File: src/rtl/i2s_capture_controller.sv
// I2S master sck/ws generator with mic warmup gating and left/right pairing; I2S_WARMUP_EN selects multi-frame warmup.
// Latency: pair_valid one clk after the right-word rx_valid; no backpressure, receiver words are never stalled.
module i2s_capture_controller #(
    parameter int SCK_DIV       = 16,
    parameter int SLOT_BITS     = 32,
    parameter int DATA_WIDTH    = 24,
    parameter int WARMUP_FRAMES = 1024
) (
    input  logic                         clk,
    input  logic                         rst_n,
    input  logic                         enable,
    output logic                         sck,
    output logic                         ws,
    input  logic signed [DATA_WIDTH-1:0] rx_data,
    input  logic                         rx_valid,
    output logic signed [DATA_WIDTH-1:0] left_out,
    output logic signed [DATA_WIDTH-1:0] right_out,
    output logic                         pair_valid,
    output logic                         running,
    output logic                         warm
);
    localparam int DIV_W = (SCK_DIV > 1) ? $clog2(SCK_DIV) : 1;
    localparam int BIT_W = (SLOT_BITS > 1) ? $clog2(2 * SLOT_BITS) : 1;

    typedef enum logic [1:0] {IDLE, WARMUP, RUN, DRAIN} state_t;

    state_t                       state_q, state_d;
    logic [DIV_W-1:0]             div_cnt_q, div_cnt_d;
    logic [BIT_W-1:0]             bit_cnt_q, bit_cnt_d;
    logic                         sck_q, sck_d;
    logic                         ws_q, ws_d;
    logic                         drain_wrap_q, drain_wrap_d;
    logic                         left_have_q, left_have_d;
    logic signed [DATA_WIDTH-1:0] hold_q, hold_d;
    logic signed [DATA_WIDTH-1:0] left_q, left_d;
    logic signed [DATA_WIDTH-1:0] right_q, right_d;
    logic                         pair_vld_q, pair_vld_d;
    logic                         running_q, running_d;
    logic                         warm_q, warm_d;

    logic                         div_wrap;
    logic                         sck_fall;
    logic                         bit_last;
    logic                         frame_wrap;
    logic                         warmup_done;
    logic [BIT_W-1:0]             bit_inc;

`ifdef I2S_WARMUP_EN
    localparam int FRM_W = $clog2(WARMUP_FRAMES + 1);
    logic [FRM_W-1:0] frame_cnt_q, frame_cnt_d;
    assign warmup_done = (frame_cnt_q == FRM_W'(WARMUP_FRAMES - 1));
`else
    localparam int warmup_frames_unused = WARMUP_FRAMES;
    assign warmup_done = 1'b1;
`endif

    assign div_wrap   = (div_cnt_q == DIV_W'(SCK_DIV - 1));
    assign sck_fall   = (state_q != IDLE) && div_wrap && sck_q;
    assign bit_last   = (bit_cnt_q == BIT_W'(2 * SLOT_BITS - 1));
    assign bit_inc    = bit_last ? '0 : bit_cnt_q + BIT_W'(1);
    assign frame_wrap = sck_fall && bit_last;

    always_comb begin
        state_d      = state_q;
        div_cnt_d    = div_cnt_q;
        bit_cnt_d    = bit_cnt_q;
        sck_d        = sck_q;
        ws_d         = ws_q;
        drain_wrap_d = drain_wrap_q;
        left_have_d  = left_have_q;
        hold_d       = hold_q;
        left_d       = left_q;
        right_d      = right_q;
        pair_vld_d   = 1'b0;
        running_d    = running_q;
        warm_d       = warm_q;
`ifdef I2S_WARMUP_EN
        frame_cnt_d  = frame_cnt_q;
        if (state_q == IDLE) begin
            frame_cnt_d = '0;
        end else if (state_q == WARMUP && frame_wrap && frame_cnt_q != FRM_W'(WARMUP_FRAMES)) begin
            frame_cnt_d = frame_cnt_q + FRM_W'(1);
        end
`endif

        if (state_q != IDLE) begin
            div_cnt_d = div_wrap ? '0 : div_cnt_q + DIV_W'(1);
            if (div_wrap) begin
                sck_d = ~sck_q;
            end
            // ws is derived from the post-edge bit count so it only moves with sck falling
            if (sck_fall) begin
                bit_cnt_d = bit_inc;
                ws_d      = (bit_inc >= BIT_W'(SLOT_BITS));
            end
        end

        if ((state_q == RUN || state_q == DRAIN) && rx_valid) begin
            if (ws_q) begin
                hold_d      = rx_data;
                left_have_d = 1'b1;
            end else if (left_have_q) begin
                left_d      = hold_q;
                right_d     = rx_data;
                pair_vld_d  = 1'b1;
                left_have_d = 1'b0;
            end
        end

        case (state_q)
            IDLE: begin
                div_cnt_d = '0;
                bit_cnt_d = '0;
                sck_d     = 1'b0;
                ws_d      = 1'b0;
                if (enable) begin
                    state_d = WARMUP;
                end
            end
            WARMUP, RUN: begin
                if (!enable) begin
                    state_d      = DRAIN;
                    drain_wrap_d = 1'b0;
                end else if (state_q == WARMUP && frame_wrap && warmup_done) begin
                    state_d = RUN;
                end
            end
            DRAIN: begin
                if (frame_wrap) begin
                    drain_wrap_d = 1'b1;
                end
                // two sck periods past the wrap the receiver has shifted out the last right word
                if (sck_fall && drain_wrap_q && bit_inc == BIT_W'(2)) begin
                    state_d     = IDLE;
                    div_cnt_d   = '0;
                    bit_cnt_d   = '0;
                    sck_d       = 1'b0;
                    ws_d        = 1'b0;
                    left_have_d = 1'b0;
                end
            end
            default: state_d = IDLE;
        endcase

        running_d = (state_d != IDLE);
        warm_d    = (state_d == RUN);
    end

    always_ff @(posedge clk or negedge rst_n) begin
        if (!rst_n) begin
            state_q      <= IDLE;
            div_cnt_q    <= '0;
            bit_cnt_q    <= '0;
            sck_q        <= 1'b0;
            ws_q         <= 1'b0;
            drain_wrap_q <= 1'b0;
            left_have_q  <= 1'b0;
            hold_q       <= '0;
            left_q       <= '0;
            right_q      <= '0;
            pair_vld_q   <= 1'b0;
            running_q    <= 1'b0;
            warm_q       <= 1'b0;
`ifdef I2S_WARMUP_EN
            frame_cnt_q  <= '0;
`endif
        end else begin
            state_q      <= state_d;
            div_cnt_q    <= div_cnt_d;
            bit_cnt_q    <= bit_cnt_d;
            sck_q        <= sck_d;
            ws_q         <= ws_d;
            drain_wrap_q <= drain_wrap_d;
            left_have_q  <= left_have_d;
            hold_q       <= hold_d;
            left_q       <= left_d;
            right_q      <= right_d;
            pair_vld_q   <= pair_vld_d;
            running_q    <= running_d;
            warm_q       <= warm_d;
`ifdef I2S_WARMUP_EN
            frame_cnt_q  <= frame_cnt_d;
`endif
        end
    end

    assign sck        = sck_q;
    assign ws         = ws_q;
    assign left_out   = left_q;
    assign right_out  = right_q;
    assign pair_valid = pair_vld_q;
    assign running    = running_q;
    assign warm       = warm_q;

endmodule

File: config.mk
export PLATFORM = asap7
export DESIGN_NAME = i2s_capture_controller
export DESIGN_NICKNAME = d
export VERILOG_FILES = /design/src/rtl/i2s_capture_controller.sv
export SDC_FILE = /design/constraint.sdc
export NUM_CORES = 1
export LEC_CHECK = 0
export ABC_AREA = 1
export BUFFER_PORTS_ARGS = -buffer_cell BUFx2_ASAP7_75t_R
export CAP_MARGIN = 20
export CORE_ASPECT_RATIO = 0.9
export CORE_MARGIN = 1
export CORE_UTILIZATION = 51
export CORNER = TC
export DETAILED_ROUTE_END_ITERATION = 8
export MAX_ROUTING_LAYER = M5
export PLACE_DENSITY = 0.84
export SYNTH_ARGS = -nofsm -noshare
export SYNTH_HDL_FRONTEND = slang
export SYNTH_SLANG_ARGS = --single-unit
export TNS_END_PERCENT = 100
File: constraint.sdc
# times in ps, capacitances in fF
create_clock -name clk -period 246 [get_ports clk]
set_input_delay 24.6 -clock clk [delete_from_list [all_inputs] [get_ports clk]]
set_output_delay 24.6 -clock clk [all_outputs]
set_load 1 [all_outputs]
File: asap7_excerpts/config.mk
# From asap7/config.mk (excerpt)
# A value set with ?= is a default, which the design's own settings replace.
export DONT_USE_CELLS          = *x1p*_ASAP7* *xp*_ASAP7*
export DONT_USE_CELLS          += SDF* ICG*
export PLACE_DENSITY ?= 0.60
export MIN_ROUTING_LAYER       ?= M2
export MIN_CLK_ROUTING_LAYER   ?= M4
export MAX_ROUTING_LAYER       ?= M7
File: asap7_excerpts/tech.lef
# From asap7/lef/asap7_tech_1x_201209.lef (excerpt)
LAYER M1
  TYPE ROUTING ;
  DIRECTION VERTICAL ;
  PITCH 0.036 ;
  WIDTH 0.018 ;
END M1
LAYER M2
  TYPE ROUTING ;
  DIRECTION HORIZONTAL ;
  WIDTH 0.018 ;
  PITCH 0.045 0.036 ;
END M2
LAYER M3
  TYPE ROUTING ;
  DIRECTION VERTICAL ;
  PITCH 0.036 ;
  WIDTH 0.018 ;
END M3
LAYER M4
  TYPE ROUTING ;
  DIRECTION HORIZONTAL ;
  PITCH 0.048 ;
  WIDTH 0.024 ;
END M4
LAYER M5
  TYPE ROUTING ;
  DIRECTION VERTICAL ;
  PITCH 0.048 ;
  WIDTH 0.024 ;
END M5
LAYER M6
  TYPE ROUTING ;
  DIRECTION HORIZONTAL ;
  PITCH 0.064 ;
  WIDTH 0.032 ;
END M6
LAYER M7
  TYPE ROUTING ;
  DIRECTION VERTICAL ;
  PITCH 0.064 ;
  WIDTH 0.032 ;
  TYPE ROUTING ;
  DIRECTION VERTICAL ;
END M7
# From asap7/lef/asap7sc7p5t_28_R_1x_220121a.lef (excerpt)
SITE asap7sc7p5t
  CLASS CORE ;
  SIZE 0.054 BY 0.270 ;
END asap7sc7p5t
File: asap7_excerpts/setRC.tcl
# From asap7/setRC.tcl (excerpt)
# kohm/um and fF/um, for estimates until the routed wires are extracted.
set_layer_rc -layer M2 -resistance 4.62311E-02 -capacitance 1.84542E-01
set_layer_rc -layer M3 -resistance 3.63251E-02 -capacitance 1.53955E-01
set_layer_rc -layer M4 -resistance 2.03083E-02 -capacitance 1.89434E-01
set_layer_rc -layer M5 -resistance 1.93005E-02 -capacitance 1.71593E-01
set_layer_rc -layer M6 -resistance 1.18619E-02 -capacitance 1.76146E-01
set_layer_rc -layer M7 -resistance 1.25311E-02 -capacitance 1.47030E-01
set_wire_rc -signal -resistance 3.23151E-02 -capacitance 1.73323E-01
set_wire_rc -clock -resistance 5.13971E-02 -capacitance 1.44549E-01
File: asap7_excerpts/cells.lib
/* Parts of the Liberty data used for synthesis and timing (excerpt, values as in the source). It
   holds, for a selection of cell families, the type with the most total area after synthesis (run
   1). Some cells of the worst setup path after layout (run 1) are included. Some of that path's
   arcs have their delay table, with only the index points near the path's slews and loads. Of an
   arc's conditions, only those that set its delay on the path are kept. Units and nominal
   conditions, the same in each file, are given once. Everything else is left out. */
/* asap7/lib/NLDM/asap7sc7p5t_AO_RVT_TT_nldm_211120.lib.gz */
library (asap7sc7p5t_AO_RVT_TT_nldm_211120) {
  delay_model : table_lookup;
  capacitive_load_unit (1,ff);
  leakage_power_unit : "1pW";
  time_unit : "1ps";
  voltage_unit : "1V";
  input_threshold_pct_fall : 50;
  input_threshold_pct_rise : 50;
  nom_temperature : 25;
  nom_voltage : 0.7;
  output_threshold_pct_fall : 50;
  output_threshold_pct_rise : 50;
  slew_lower_threshold_pct_fall : 10;
  slew_lower_threshold_pct_rise : 10;
  slew_upper_threshold_pct_fall : 90;
  slew_upper_threshold_pct_rise : 90;
  operating_conditions (PVT_0P7V_25C) {
    process : 1;
    temperature : 25;
    voltage : 0.7;
  }
  cell (AO21x1_ASAP7_75t_R) {
    area : 0.08748;
    leakage_power () {
      value : 121.333;
    }
    pin (Y) {
      direction : output;
      function : "(A1 * A2) + (B)";
    }
    pin (A1) {
      direction : input;
      capacitance : 0.556025;
    }
    pin (A2) {
      direction : input;
      capacitance : 0.57002;
    }
    pin (B) {
      direction : input;
      capacitance : 0.570737;
    }
  }
}
/* asap7/lib/NLDM/asap7sc7p5t_INVBUF_RVT_TT_nldm_220122.lib.gz */
library (asap7sc7p5t_INVBUF_RVT_TT_nldm_211120) {
  lu_table_template (delay_template_7x7_x1) {
    variable_1 : input_net_transition;
    variable_2 : total_output_net_capacitance;
  }
  cell (BUFx12f_ASAP7_75t_R) {
    area : 0.26244;
    pin (Y) {
      direction : output;
      function : "A";
      timing () {
        related_pin : "A";
        timing_sense : positive_unate;
        timing_type : combinational;
        cell_fall (delay_template_7x7_x1) {
          index_1 ("10, 20");
          index_2 ("5.76, 11.52, 23.04");
          values ( \
            "18.1214, 20.4883, 24.4453", \
            "21.6225, 23.9807, 27.9103" \
          );
        }
      }
    }
    pin (A) {
      direction : input;
      capacitance : 2.34288;
    }
  }
  cell (INVx1_ASAP7_75t_R) {
    area : 0.04374;
    leakage_power () {
      value : 51.1588;
    }
    pin (Y) {
      direction : output;
      function : "!A";
    }
    pin (A) {
      direction : input;
      capacitance : 0.619928;
    }
  }
  cell (INVx3_ASAP7_75t_R) {
    area : 0.0729;
    pin (Y) {
      direction : output;
      function : "!A";
      timing () {
        related_pin : "A";
        timing_sense : negative_unate;
        timing_type : combinational;
        cell_fall (delay_template_7x7_x1) {
          index_1 ("40, 80");
          index_2 ("1.44, 2.88");
          values ( \
            "10.9016, 14.5221", \
            "14.0775, 19.1248" \
          );
        }
      }
    }
    pin (A) {
      direction : input;
      capacitance : 1.76686;
    }
  }
}
/* asap7/lib/NLDM/asap7sc7p5t_OA_RVT_TT_nldm_211120.lib.gz */
library (asap7sc7p5t_OA_RVT_TT_nldm_211120) {
  lu_table_template (delay_template_7x7_x1) {
    variable_1 : input_net_transition;
    variable_2 : total_output_net_capacitance;
  }
  cell (OA21x2_ASAP7_75t_R) {
    area : 0.10206;
    leakage_power () {
      value : 177.822;
    }
    pin (Y) {
      direction : output;
      function : "(A1 * B) + (A2 * B)";
      timing () {
        related_pin : "B";
        timing_sense : positive_unate;
        timing_type : combinational;
        when : "(A1 * !A2)";
        cell_rise (delay_template_7x7_x1) {
          index_1 ("20, 40");
          index_2 ("1.44, 2.88");
          values ( \
            "25.2324, 28.9025", \
            "29.2952, 33.0099" \
          );
        }
      }
    }
    pin (A1) {
      direction : input;
      capacitance : 0.554684;
    }
    pin (A2) {
      direction : input;
      capacitance : 0.584891;
    }
    pin (B) {
      direction : input;
      capacitance : 0.572654;
    }
  }
}
/* asap7/lib/NLDM/asap7sc7p5t_SEQ_RVT_TT_nldm_220123.lib */
library (asap7sc7p5t_SEQ_RVT_TT_nldm_220123) {
  lu_table_template (delay_template_7x7) {
    variable_1 : input_net_transition;
    variable_2 : total_output_net_capacitance;
  }
  cell (DFFASRHQNx1_ASAP7_75t_R) {
    area : 0.37908;
    leakage_power () {
      value : 288.555;
    }
    pin (QN) {
      direction : output;
      function : "IQN";
      timing () {
        related_pin : "CLK";
        timing_sense : non_unate;
        timing_type : rising_edge;
        cell_rise (delay_template_7x7) {
          index_1 ("20, 40");
          index_2 ("2.88, 5.76, 11.52");
          values ( \
            "70.0939, 84.197, 108.496", \
            "75.668, 89.7751, 114.05" \
          );
        }
      }
    }
    pin (CLK) {
      direction : input;
      capacitance : 0.462899;
    }
    pin (D) {
      direction : input;
      capacitance : 0.561679;
    }
    pin (RESETN) {
      direction : input;
      capacitance : 0.73979;
    }
    pin (SETN) {
      direction : input;
      capacitance : 1.07945;
    }
    ff (IQN,IQNN) {
      clear : "!SETN";
      clocked_on : "CLK";
      next_state : "!D";
      preset : "!RESETN";
    }
  }
}
/* asap7/lib/NLDM/asap7sc7p5t_SIMPLE_RVT_TT_nldm_211120.lib.gz */
library (asap7sc7p5t_SIMPLE_RVT_TT_nldm_211120) {
  lu_table_template (delay_template_7x7_x1) {
    variable_1 : input_net_transition;
    variable_2 : total_output_net_capacitance;
  }
  cell (AND2x4_ASAP7_75t_R) {
    area : 0.1458;
    pin (Y) {
      direction : output;
      function : "(A * B)";
      timing () {
        related_pin : "B";
        timing_sense : positive_unate;
        timing_type : combinational;
        cell_fall (delay_template_7x7_x1) {
          index_1 ("5, 10, 20");
          index_2 ("2.88, 5.76");
          values ( \
            "18.3162, 21.3482", \
            "19.9531, 23.0185", \
            "23.5853, 26.6441" \
          );
        }
      }
    }
    pin (A) {
      direction : input;
      capacitance : 1.02282;
    }
    pin (B) {
      direction : input;
      capacitance : 0.986417;
    }
  }
  cell (NAND2x1_ASAP7_75t_R) {
    area : 0.08748;
    pin (Y) {
      direction : output;
      function : "(!A) + (!B)";
      timing () {
        related_pin : "B";
        timing_sense : negative_unate;
        timing_type : combinational;
        cell_rise (delay_template_7x7_x1) {
          index_1 ("10, 20");
          index_2 ("0.72, 1.44");
          values ( \
            "10.162, 13.1686", \
            "13.3084, 16.7799" \
          );
        }
      }
    }
    pin (A) {
      direction : input;
      capacitance : 0.990183;
    }
    pin (B) {
      direction : input;
      capacitance : 0.990331;
    }
  }
  cell (NOR2x1_ASAP7_75t_R) {
    area : 0.08748;
    leakage_power () {
      value : 82.0628;
    }
    pin (Y) {
      direction : output;
      function : "(!A * !B)";
    }
    pin (A) {
      direction : input;
      capacitance : 1.00136;
    }
    pin (B) {
      direction : input;
      capacitance : 1.01718;
    }
  }
}
# Word level (Yosys, flattened, before mapping)
# Cells that the tools add are included.
[word_totals]
in_bits = 28
wordCells = 75
out_inout_bits = 53
register_bits = 91
[op_classes]
order_cmp = 1
eq_ne = 9
bitwise_logic = 2
addsub = 2
reduce_logical = 16
mux = 32
[ops]
columns = ["op", "n"]
rows = [
  ["6-bit two-way mux", 4],
  ["1-bit two-way mux", 15],
  ["4-bit two-way mux", 3],
  ["6-bit one-hot mux with 2 select lines", 1],
  ["2-bit two-way mux", 4],
  ["4-bit one-hot mux with 2 select lines", 1],
  ["1-bit logical AND", 7],
  ["6-bit by 1-bit adder with 6-bit output, second input constant", 1],
  ["2-bit equality test, second input constant", 3],
  ["6-bit by 2-bit equality test with 1-bit output, second input constant", 1],
  ["6-bit equality test, second input constant", 1],
  ["6-bit greater-or-equal comparator, second input constant", 1],
  ["1-bit one-hot mux with 2 select lines", 3],
  ["2-bit one-hot mux with 3 select lines", 1],
  ["3-bit AND reduction", 2],
  ["2-bit nonzero test", 3],
  ["4-bit by 1-bit adder with 4-bit output, second input constant", 1],
  ["4-bit equality test, second input constant", 1],
  ["2-bit != test, second input constant", 2],
  ["2-bit by 1-bit equality test with 1-bit output, second input constant", 1],
  ["2-bit zero test", 1],
  ["1-bit NOT", 2],
  ["2-bit AND reduction", 1],
  ["2-bit OR reduction", 1],
  ["1-bit logical OR", 1],
]

# Longest topological paths before layout
# Gate-level depths: netlist (run 1).
[logic_depth]
depth_word = 9
depth_mapped = 7
mapped_depth_nobuf = 7

# Worst setup path after synthesis (run 1)
# Ideal clock, no wire load.
[synth_path]
kind = "register -> register"
start = "register state_q[1]"
end = "register left_q[10] (netlist: left_out[10])"
t_arrival_ps = 227.1
setup_time_ps = 18.8
n_path_buf = 3
required_ps = 227.2
path_stages_with_launch = 8
synth_period_minus_slack_ps = 245.9
slack_ps = 0.1
cell_sequence = "DFFASRHQNx1 INVx3 AND2x4 AND3x1 BUFx6f BUFx12f BUFx6f OA21x2"
[synth_via]
elab_chain_len = 4
word_cells_on_any_way = 5
classes_between = "eq/ne: 2; reduce/logical: 3"
[synth_lines]
columns = ["item", "line_no", "source"]
rows = [
  ["start, declared", "27", "state_t state_q, state_d;"],
  ["start signal, assigned", "168", "state_q <= state_d;"],
  ["2-bit equality test", "98", "if ((state_q == RUN || state_q == DRAIN) && rx_valid) begin"],
  ["1-bit logical OR (*)", "98", ""],
  ["1-bit logical AND (*)", "98", ""],
  ["3-bit AND reduction (no source line) (*)", "--", ""],
  ["end signal, assigned", "176", "left_q <= left_d;"],
  ["end, declared", "35", "logic signed [DATA_WIDTH-1:0] left_q, left_d;"],
]
# Mark *: on every way between the ends. The rest lies on a longest branch, timed or not.
# A chain may end at the register's enable or synchronous reset.

# Worst setup path after layout (run 1)
[layout_path]
start = "register state_q[1]"
end = "register left_q[7] (netlist: left_out[7])"
# The elaborated chain is that of the path after synthesis.

# Use of the excerpt's cells after synthesis (run 1)
[synth_cell_usage]
columns = ["cell", "n", "total_area_um2"]
rows = [
  ["DFFASRHQNx1", 91, 34.496],
  ["NOR2x1", 59, 5.161],
  ["AO21x1", 42, 3.674],
  ["INVx1", 73, 3.193],
  ["OA21x2", 31, 3.164],
  ["NAND2x1", 32, 2.799],
  ["BUFx12f", 2, 0.525],
  ["AND2x4", 1, 0.146],
  ["INVx3", 1, 0.073],
  ["other types (17)", 58, 7.232],
  ["all cells", 390, 60.463],
]

# Slew, load and delay along the final worst setup path (run 1)
# With extracted wires. A load is pins plus wire; the timer also models wire resistance, so a delay can differ from the table's value at that load.
[layout_launch]
kind = "register -> register"
launch_clock_arrival_ps = 65.1
[layout_arcs]
columns = ["cell", "pins", "edges", "input_wire_delay_ps", "in_slew_ps", "output_load_fF", "arc_delay_ps", "t_out_ps"]
rows = [
  ["DFFASRHQNx1", "CLK -> QN", "rise -> rise", 0.0, 27.3, 4.98, 82.2, 147.2],
  ["INVx3", "A -> Y", "rise -> fall", 0.5, 59.1, 2.36, 15.1, 162.9],
  ["AND2x4", "B -> Y", "fall -> fall", 0.1, 17.5, 2.15, 21.8, 184.8],
  ["AND3x4", "A -> Y", "fall -> fall", 0.3, 8.6, 6.21, 28.4, 213.5],
  ["BUFx12f", "A -> Y", "fall -> fall", 0.4, 18.0, 12.96, 23.0, 236.9],
  ["BUFx12f", "A -> Y", "fall -> fall", 1.9, 15.2, 8.36, 20.7, 259.5],
  ["NAND2x1", "B -> Y", "fall -> rise", 0.2, 10.8, 0.82, 10.8, 270.5],
  ["OA21x2", "B -> Y", "rise -> rise", 0.1, 20.0, 1.02, 24.1, 294.7],
]
[layout_path_end]
t_arrival_ps = 294.8
required_ps = 294.3
slack_ps = -0.6

==> qor.csv, run 1 <==
metric,value,unit
pre-CTS setup slack,-2.14,ps
TritonCTS clock tree,done,
"Worst Setup Slack, final",-0.588,ps
first-pass GRT wire length,1.87,mm
residual DRC count,0,
WL/cell,1.60,um
Detailed Route Iter0 Violations,65,
Pleak,77.8,nW
die height,12.3,um
Rows,37,
top post-synthesis cells by area,"DFFASRHQNx1, NOR2x1, AO21x1",
CTS Buf Count,9,
Worst Path Arrival,295,ps
Worst path top cell family by delay,flip-flops,
Mapped Cells,390,
Area after DPL,73.5,um2
Final setup viols,3,
port buffer count,80,
Startpoint Class,register,
share of cells above drive strength 1,39.4,%
synthesized area,60.5,um2
Tcrit/Tclk final,100,%
status,finished with violations,
"Reg clk slew, reported paths",27,ps
Yosys reg bits,91,
die footprint,166,um2
max_slew headroom,59.0,%
worst-path fanout max,9,
CP max stage delay,82,ps
post-synth top area cell,DFFASRHQNx1,
diode count,0,
clk root buf,BUFx4,
minimum clock period,247,ps
asr flop ratio synth,100,%
RePlAce Congestion,0.554,
"Avg Cell Area, Syn",0.155,um2
Power Density,7440,nW/um2
CP cell instances,"INVx3, AND2x4, AND3x4, BUFx12f, BUFx12f, NAND2x1, OA21x2",
fin. max-slew vios,0,
"Hold Vio Cnt, Final",0,
failing checks,negative setup slack,
Max-Cap Viols,0,
total power,617,uW
Total Routing Usage GR,11.3,%
design area,83.0,um2
endpoint class of the critical path,register,
Slew @ Worst Pin,131,ps
Finished Layout Cells,731,
nets,680,
Starting Density,52.9,%
min-delay worst type,in2async,
Post-synth top cells,"DFFASRHQNx1, INVx1, NOR2x1",
Final ANT Viol Nets,0,
GR Overflow Total,0,
"Core Util, Final",72.5,%
WS Path Type,reg2reg,
routed vias/inst,5.72,
DP HPWL,773,um
FMAX,4060,MHz
Worst path slowest cell,DFFASRHQNx1,
clock tree buffer depth,2,
Area Growth Syn to Fin,37.2,%
share of the synthesized area in the top cell type,57.1,%
Die W,13.5,um
Layout Skew,4.31,ps
Most used DFF post-synth,DFFASRHQNx1,
Post-Route WL,1.17,mm
pin count of the biggest net entering global routing,41,
CP required,294,ps
hold_ws,4.61,ps
htree depth,3,
Pre-antenna DRT Iters,3,
vias,4183,
Buf/Inv on CP,3,
clock sinks,91,
worst reg2reg setup slack,-0.6,ps
Synth warnings,1,
placed insts,643,
vias in the first global route,4072,
library cell with the highest instance count after synthesis,DFFASRHQNx1,
io pins,81,
"Seq/Total Area, Yosys",57.1,%
Synth cell types,26,
Worst VDD drop,0.00391,V
"most used cell, CP",BUFx12f,
setup TNS,-0.899,ps
core area,114,um2
RSZ-0062 raised after global routing,yes,
"Clk Latency, worst-skew pair",65,ps
[tightest hold or removal path, stage by stage]
cell and delay (ps):
BUFx2 13, BUFx2 16, BUFx3 20, BUFx6f 27
[placed cells by master (no fill, tap or decap), types with 4 or more instances in the layout]
master	count
XOR2x2	4
BUFx6f	6
AO21x1	42
BUFx4	9
NAND2x2	6
AO21x2	10
BUFx12f	9
OA21x2	31
TIEHIx1	91
NOR2x2	4
DFFASRHQNx1	91
BUFx3	26
INVx1	73
NOR2x1	55
BUFx2	132
NAND2x1	26
INVx3	4
OAI21x1	6
[cell families after synthesis]
logic type      Yosys count  synth area share [%]
simple gates            107                  17.4
buf+inv                  91                  8.80
xor+xnor                  4                  1.06
other cells               1                0.0723
flops                    91                  57.1
compound gates           96                  15.6
[power by group]
group / internal [mW] / switching, mW / leakage, nW / total, mW
Combinational: 0.0186 / 0.0270 / 59.3 / 0.0457
Sequential: 0.316 / 0 / 16.4 / 0.316
Clock: 0.106 / 0.149 / 2.11 / 0.256
Total: 0.441 / 0.176 / 77.8 / 0.617
[worst paths after layout]
path | start | end | cells after the start
max in group asynchronous | rst_n | right_out[7]$_DFFE_PN0P_ | 4
max | state_q[1]$_DFF_PN0_ | left_out[7]$_DFFE_PN0P_ | 7
min | rst_n | div_cnt_q[0]$_DFF_PN0_ | 4
min in group clk | rx_data[0] | right_out[0]$_DFFE_PN0P_ | 4
min reg2reg | bit_cnt_q[3]$_DFF_PN0_ | bit_cnt_q[3]$_DFF_PN0_ | 1
max reg2reg | state_q[1]$_DFF_PN0_ | left_out[7]$_DFFE_PN0P_ | 7
[timing repair]
| item | 4_1_cts | 5_1_grt |
|---|---|---|
| setup buffers | 4 | 9 |
| endpoints found under the setup margin | 52 | 53 |
| pin swaps | 4 | 7 |
| endpoints found under the hold margin | 83 | 0 |
| cloned | 1 | 5 |
| hold buffers | 53 | 0 |
| gates resized for setup | 12 | 22 |
[routing by layer]
| metal | global-route usage (%) | up-vias | wire, um |
|---|---|---|---|
| M3 | 17.3 | 266 | 601 |
| M7 | - | - | 0 |
| M2 | 19.5 | 2244 | 403 |
| M4 | 2.97 | 48 | 117 |
| M6 | - | 0 | 0 |
| M5 | 3.14 | 0 | 46 |
| M1 | - | 1625 | - |
[sequential cells by signal, indices dropped and copies added, names as in the netlist]
signal        flops
warm              1
pair_valid        1
sck               1
left_have_q       1
left_out         24
div_cnt_q         4
state_q           2
running           1
hold_q           24
right_out        24
drain_wrap_q      1
bit_cnt_q         6
ws                1
[area by class of cell]
cell class                      instances  area (um2)
Clock inverter                          5       0.423
Sequential cell                        91        34.5
Clock buffer                           11        1.30
Timing Repair Buffer                  177        15.9
Tap cell                               74        2.16
Fill cell                             543        31.4
Tie cell                               91        3.98
Multi-Input combinational cell        207        21.4
Inverter                               75        3.32
(Power assumes the default switching activity.)
==> run 2, diff against run 1 <==
--- a/config.mk
+++ b/config.mk
@@ -8,9 +8,11 @@
 export ABC_AREA = 1
 export BUFFER_PORTS_ARGS = -buffer_cell BUFx2_ASAP7_75t_R
 export CAP_MARGIN = 20
+export CELL_PAD_IN_SITES_DETAIL_PLACEMENT = 1
+export CELL_PAD_IN_SITES_GLOBAL_PLACEMENT = 2
 export CORE_ASPECT_RATIO = 0.9
 export CORE_MARGIN = 1
-export CORE_UTILIZATION = 51
+export CORE_UTILIZATION = 35
 export CORNER = TC
 export DETAILED_ROUTE_END_ITERATION = 8
 export MAX_ROUTING_LAYER = M5
==> run 2 against run 1 <==
Compared with the run above:
- utilization is 24 points lower
- register-to-register slack better by 2 ps
- clock power is 3% higher
- design area is 1.8% lower
- sequential power hardly changed
- critical path depth is 1 lower
- the run now ends clean
- sequential share of layout area is 0.74 points higher
- worst hold slack worse by 0.96 ps
- clock skew is 0.13 ps lower
- count of clock-buffer cells in the layout is 2 higher
- fmax is 0.99% higher
- cell count is 1.5% higher
==> qor.csv, run 2 (synthesis gave the netlist of run 1 again) <==
metric,value,unit,change
RePlAce Congestion,0.592,,+6.8%
Finished Layout Cells,742,,+1.5%
routed vias/inst,5.55,,-3.0%
vias,4118,,-1.6%
Final setup viols,0,,-3
Detailed Route Iter0 Violations,70,,+7.7%
endpoint class of the critical path,register,,
Post-Route WL,1.28,mm,+9.1%
RSZ-0062 raised after global routing,yes,,
CP required,293,ps,about the same
Rows,45,,+22%
fin. max-slew vios,0,,unchanged
M2 wire length,504,um,+25%
Pre-antenna DRT Iters,4,,+1
Pint,450,uW,+2.2%
Slew @ Worst Pin,166,ps,+34.3 ps
Fill cells,1146,,+110%
Power Density,7660,nW/um2,+2.9%
Clock power frac,42.2,%,+0.7 points
port buffer count,80,,unchanged
worst-path fanout max,4,,-5
Tcrit/Tclk final,99.3,%,-0.98 points
FMAX,4100,MHz,+0.99%
"Hold Vio Cnt, Final",0,,unchanged
Layout Skew,4.18,ps,-0.130 ps
CTS Buf Count,9,,unchanged
"Reg clk slew, reported paths",27,ps,about the same
worst reg2reg setup slack,2,ps,+2 ps
core area,168,um2,+47%
Max-Cap Viols,0,,unchanged
DP HPWL,852,um,+10%
Total Routing Usage GR,8.72,%,-2.6 points
Die W,15.9,um,+18%
Starting Density,36.0,%,-17 points
Net Switching,174,uW,-1.4%
clock sinks,91,,unchanged
first-pass GRT wire length,1.96,mm,+5.1%
sequential share of power,50.6,%,-0.5 points
minimum clock period,244,ps,-2.42 ps
Worst path slowest cell,DFFASRHQNx1,,
die height,14.5,um,+17%
DR WL M3,640,um,+6.5%
status,"finished, final reports clean",,
htree depth,3,,unchanged
min-delay worst type,in2async,,
Final ANT Viol Nets,0,,unchanged
share of cells above drive strength 1,38.3,%,-1.1 points
combinational power share,7.3,%,about the same
"Clk Latency, worst-skew pair",65,ps,about the same
placed insts,659,,+2.5%
Buf/Inv on CP,0,,-3
WL/cell,1.72,um,+7.5%
clock tree buffer depth,2,,unchanged
TritonCTS clock tree,done,,
DR WL M4,85,um,-27%
max_slew headroom,48.2,%,-11 points
Sw Ratio,27.9,%,-0.73 points
Worst Path Arrival,291,ps,-4 ps
GR Overflow Total,0,,unchanged
pin count of the biggest net entering global routing,50,,+22%
setup TNS,0,ps,+0.899 ps
Worst path top cell family by delay,simple AND/OR/NAND/NOR gates,,
vias in the first global route,4064,,-0.20%
diode count,0,,unchanged
"most common cell after layout, fill and taps aside",BUFx2,,
CP cell instances,"NOR3x2, NAND3x2, XOR2x2, NAND2x1, OAI21x1, NOR2x1",,
Worst VDD drop,0.00281,V,-28%
WS Path Type,reg2reg,,
Area Growth Syn to Fin,34.8,%,
total power,624,uW,+1.1%
Pleak,72.6,nW,-6.7%
die footprint,229,um2,+38%
clk root buf,BUFx4,,
CP max stage delay,82,ps,about the same
"commonest cells after routing, fill and taps aside","BUFx2, DFFASRHQNx1, TIEHIx1",,
Startpoint Class,register,,
io pins,81,,unchanged
nets,675,,-0.74%
residual DRC count,0,,unchanged
run 2: power groups by stage:
stage	logic, mW	clock network (mW)	registers (mW)
2_1_floorplan	0.0106	0	0.326
3_5_place_dp	0.0308	0	0.326
3_3_place_gp	0.0306	0	0.326
5_1_grt	0.0488	0.283	0.315
4_1_cts	0.0451	0.269	0.316
6_report	0.0453	0.263	0.316
run 2: path summary, 6_finish.rpt:
kind | startpoint | to | cells after the start
min | rst_n | left_out[23]$_DFFE_PN0P_ | 4
min in group clk | rx_data[3] | hold_q[3]$_DFFE_PN0P_ | 4
max in group asynchronous | rst_n | sck$_DFF_PN0_ | 4
max reg2reg | bit_cnt_q[0]$_DFF_PN0_ | bit_cnt_q[1]$_DFF_PN0_ | 6
max | bit_cnt_q[0]$_DFF_PN0_ | bit_cnt_q[1]$_DFF_PN0_ | 6
min reg2reg | bit_cnt_q[3]$_DFF_PN0_ | bit_cnt_q[3]$_DFF_PN0_ | 1
run 2: layout make-up:
type                       instances  area (um2)  share of cell area (%)
sequential                        91        34.5                    42.3
multi-input combinational        207        21.0                    25.8
timing repair buffer             172        14.3                    17.5
tie                               91        3.98                    4.88
inverter                          75        3.32                    4.08
tap                               90        2.62                    3.22
clock buffer                      13        1.52                    1.86
clock inverter                     3       0.248                   0.304
run 2: routing by layer:
layer  up-vias  track usage, %  part of all wire, %
M1        1615               -                    -
M2        2287            14.6                   40
M3         165            13.5                   50
M4          51            2.49                  6.7
M5           0            2.25                  3.5
M6           0               -                    0
M7           -               -                    0
run 2: stage by stage:
step / area (um2) / util, % / worst slack (ps) / hold slack [ps]
2_1_floorplan: 64.4 / - / 0.110 / 3.44
3_3_place_gp: 73.6 / 43.8 / 2.67 / 44.7
3_5_place_dp: 73.6 / 43.8 / 0.245 / 43.9
4_1_cts: 79.3 / 47.2 / 0.134 / 2.74
5_1_grt: 81.5 / 48.5 / -9.36 / 2.60
6_report: 81.5 / 48.5 / 1.83 / 3.65
run 2: timing repair:
item	in CTS	in global routing
pin swaps	1	6
setup endpoints to repair	30	55
hold buffers	53	0
setup buffers	0	11
hold endpoints to repair	87	0
cloned	0	3
resized for setup	3	13
run 2: tightest hold or removal path, delay by kind of cell:
| family | cells | cell delay [ps] |
|---|---|---|
| buf+inv | 4 | 77 |
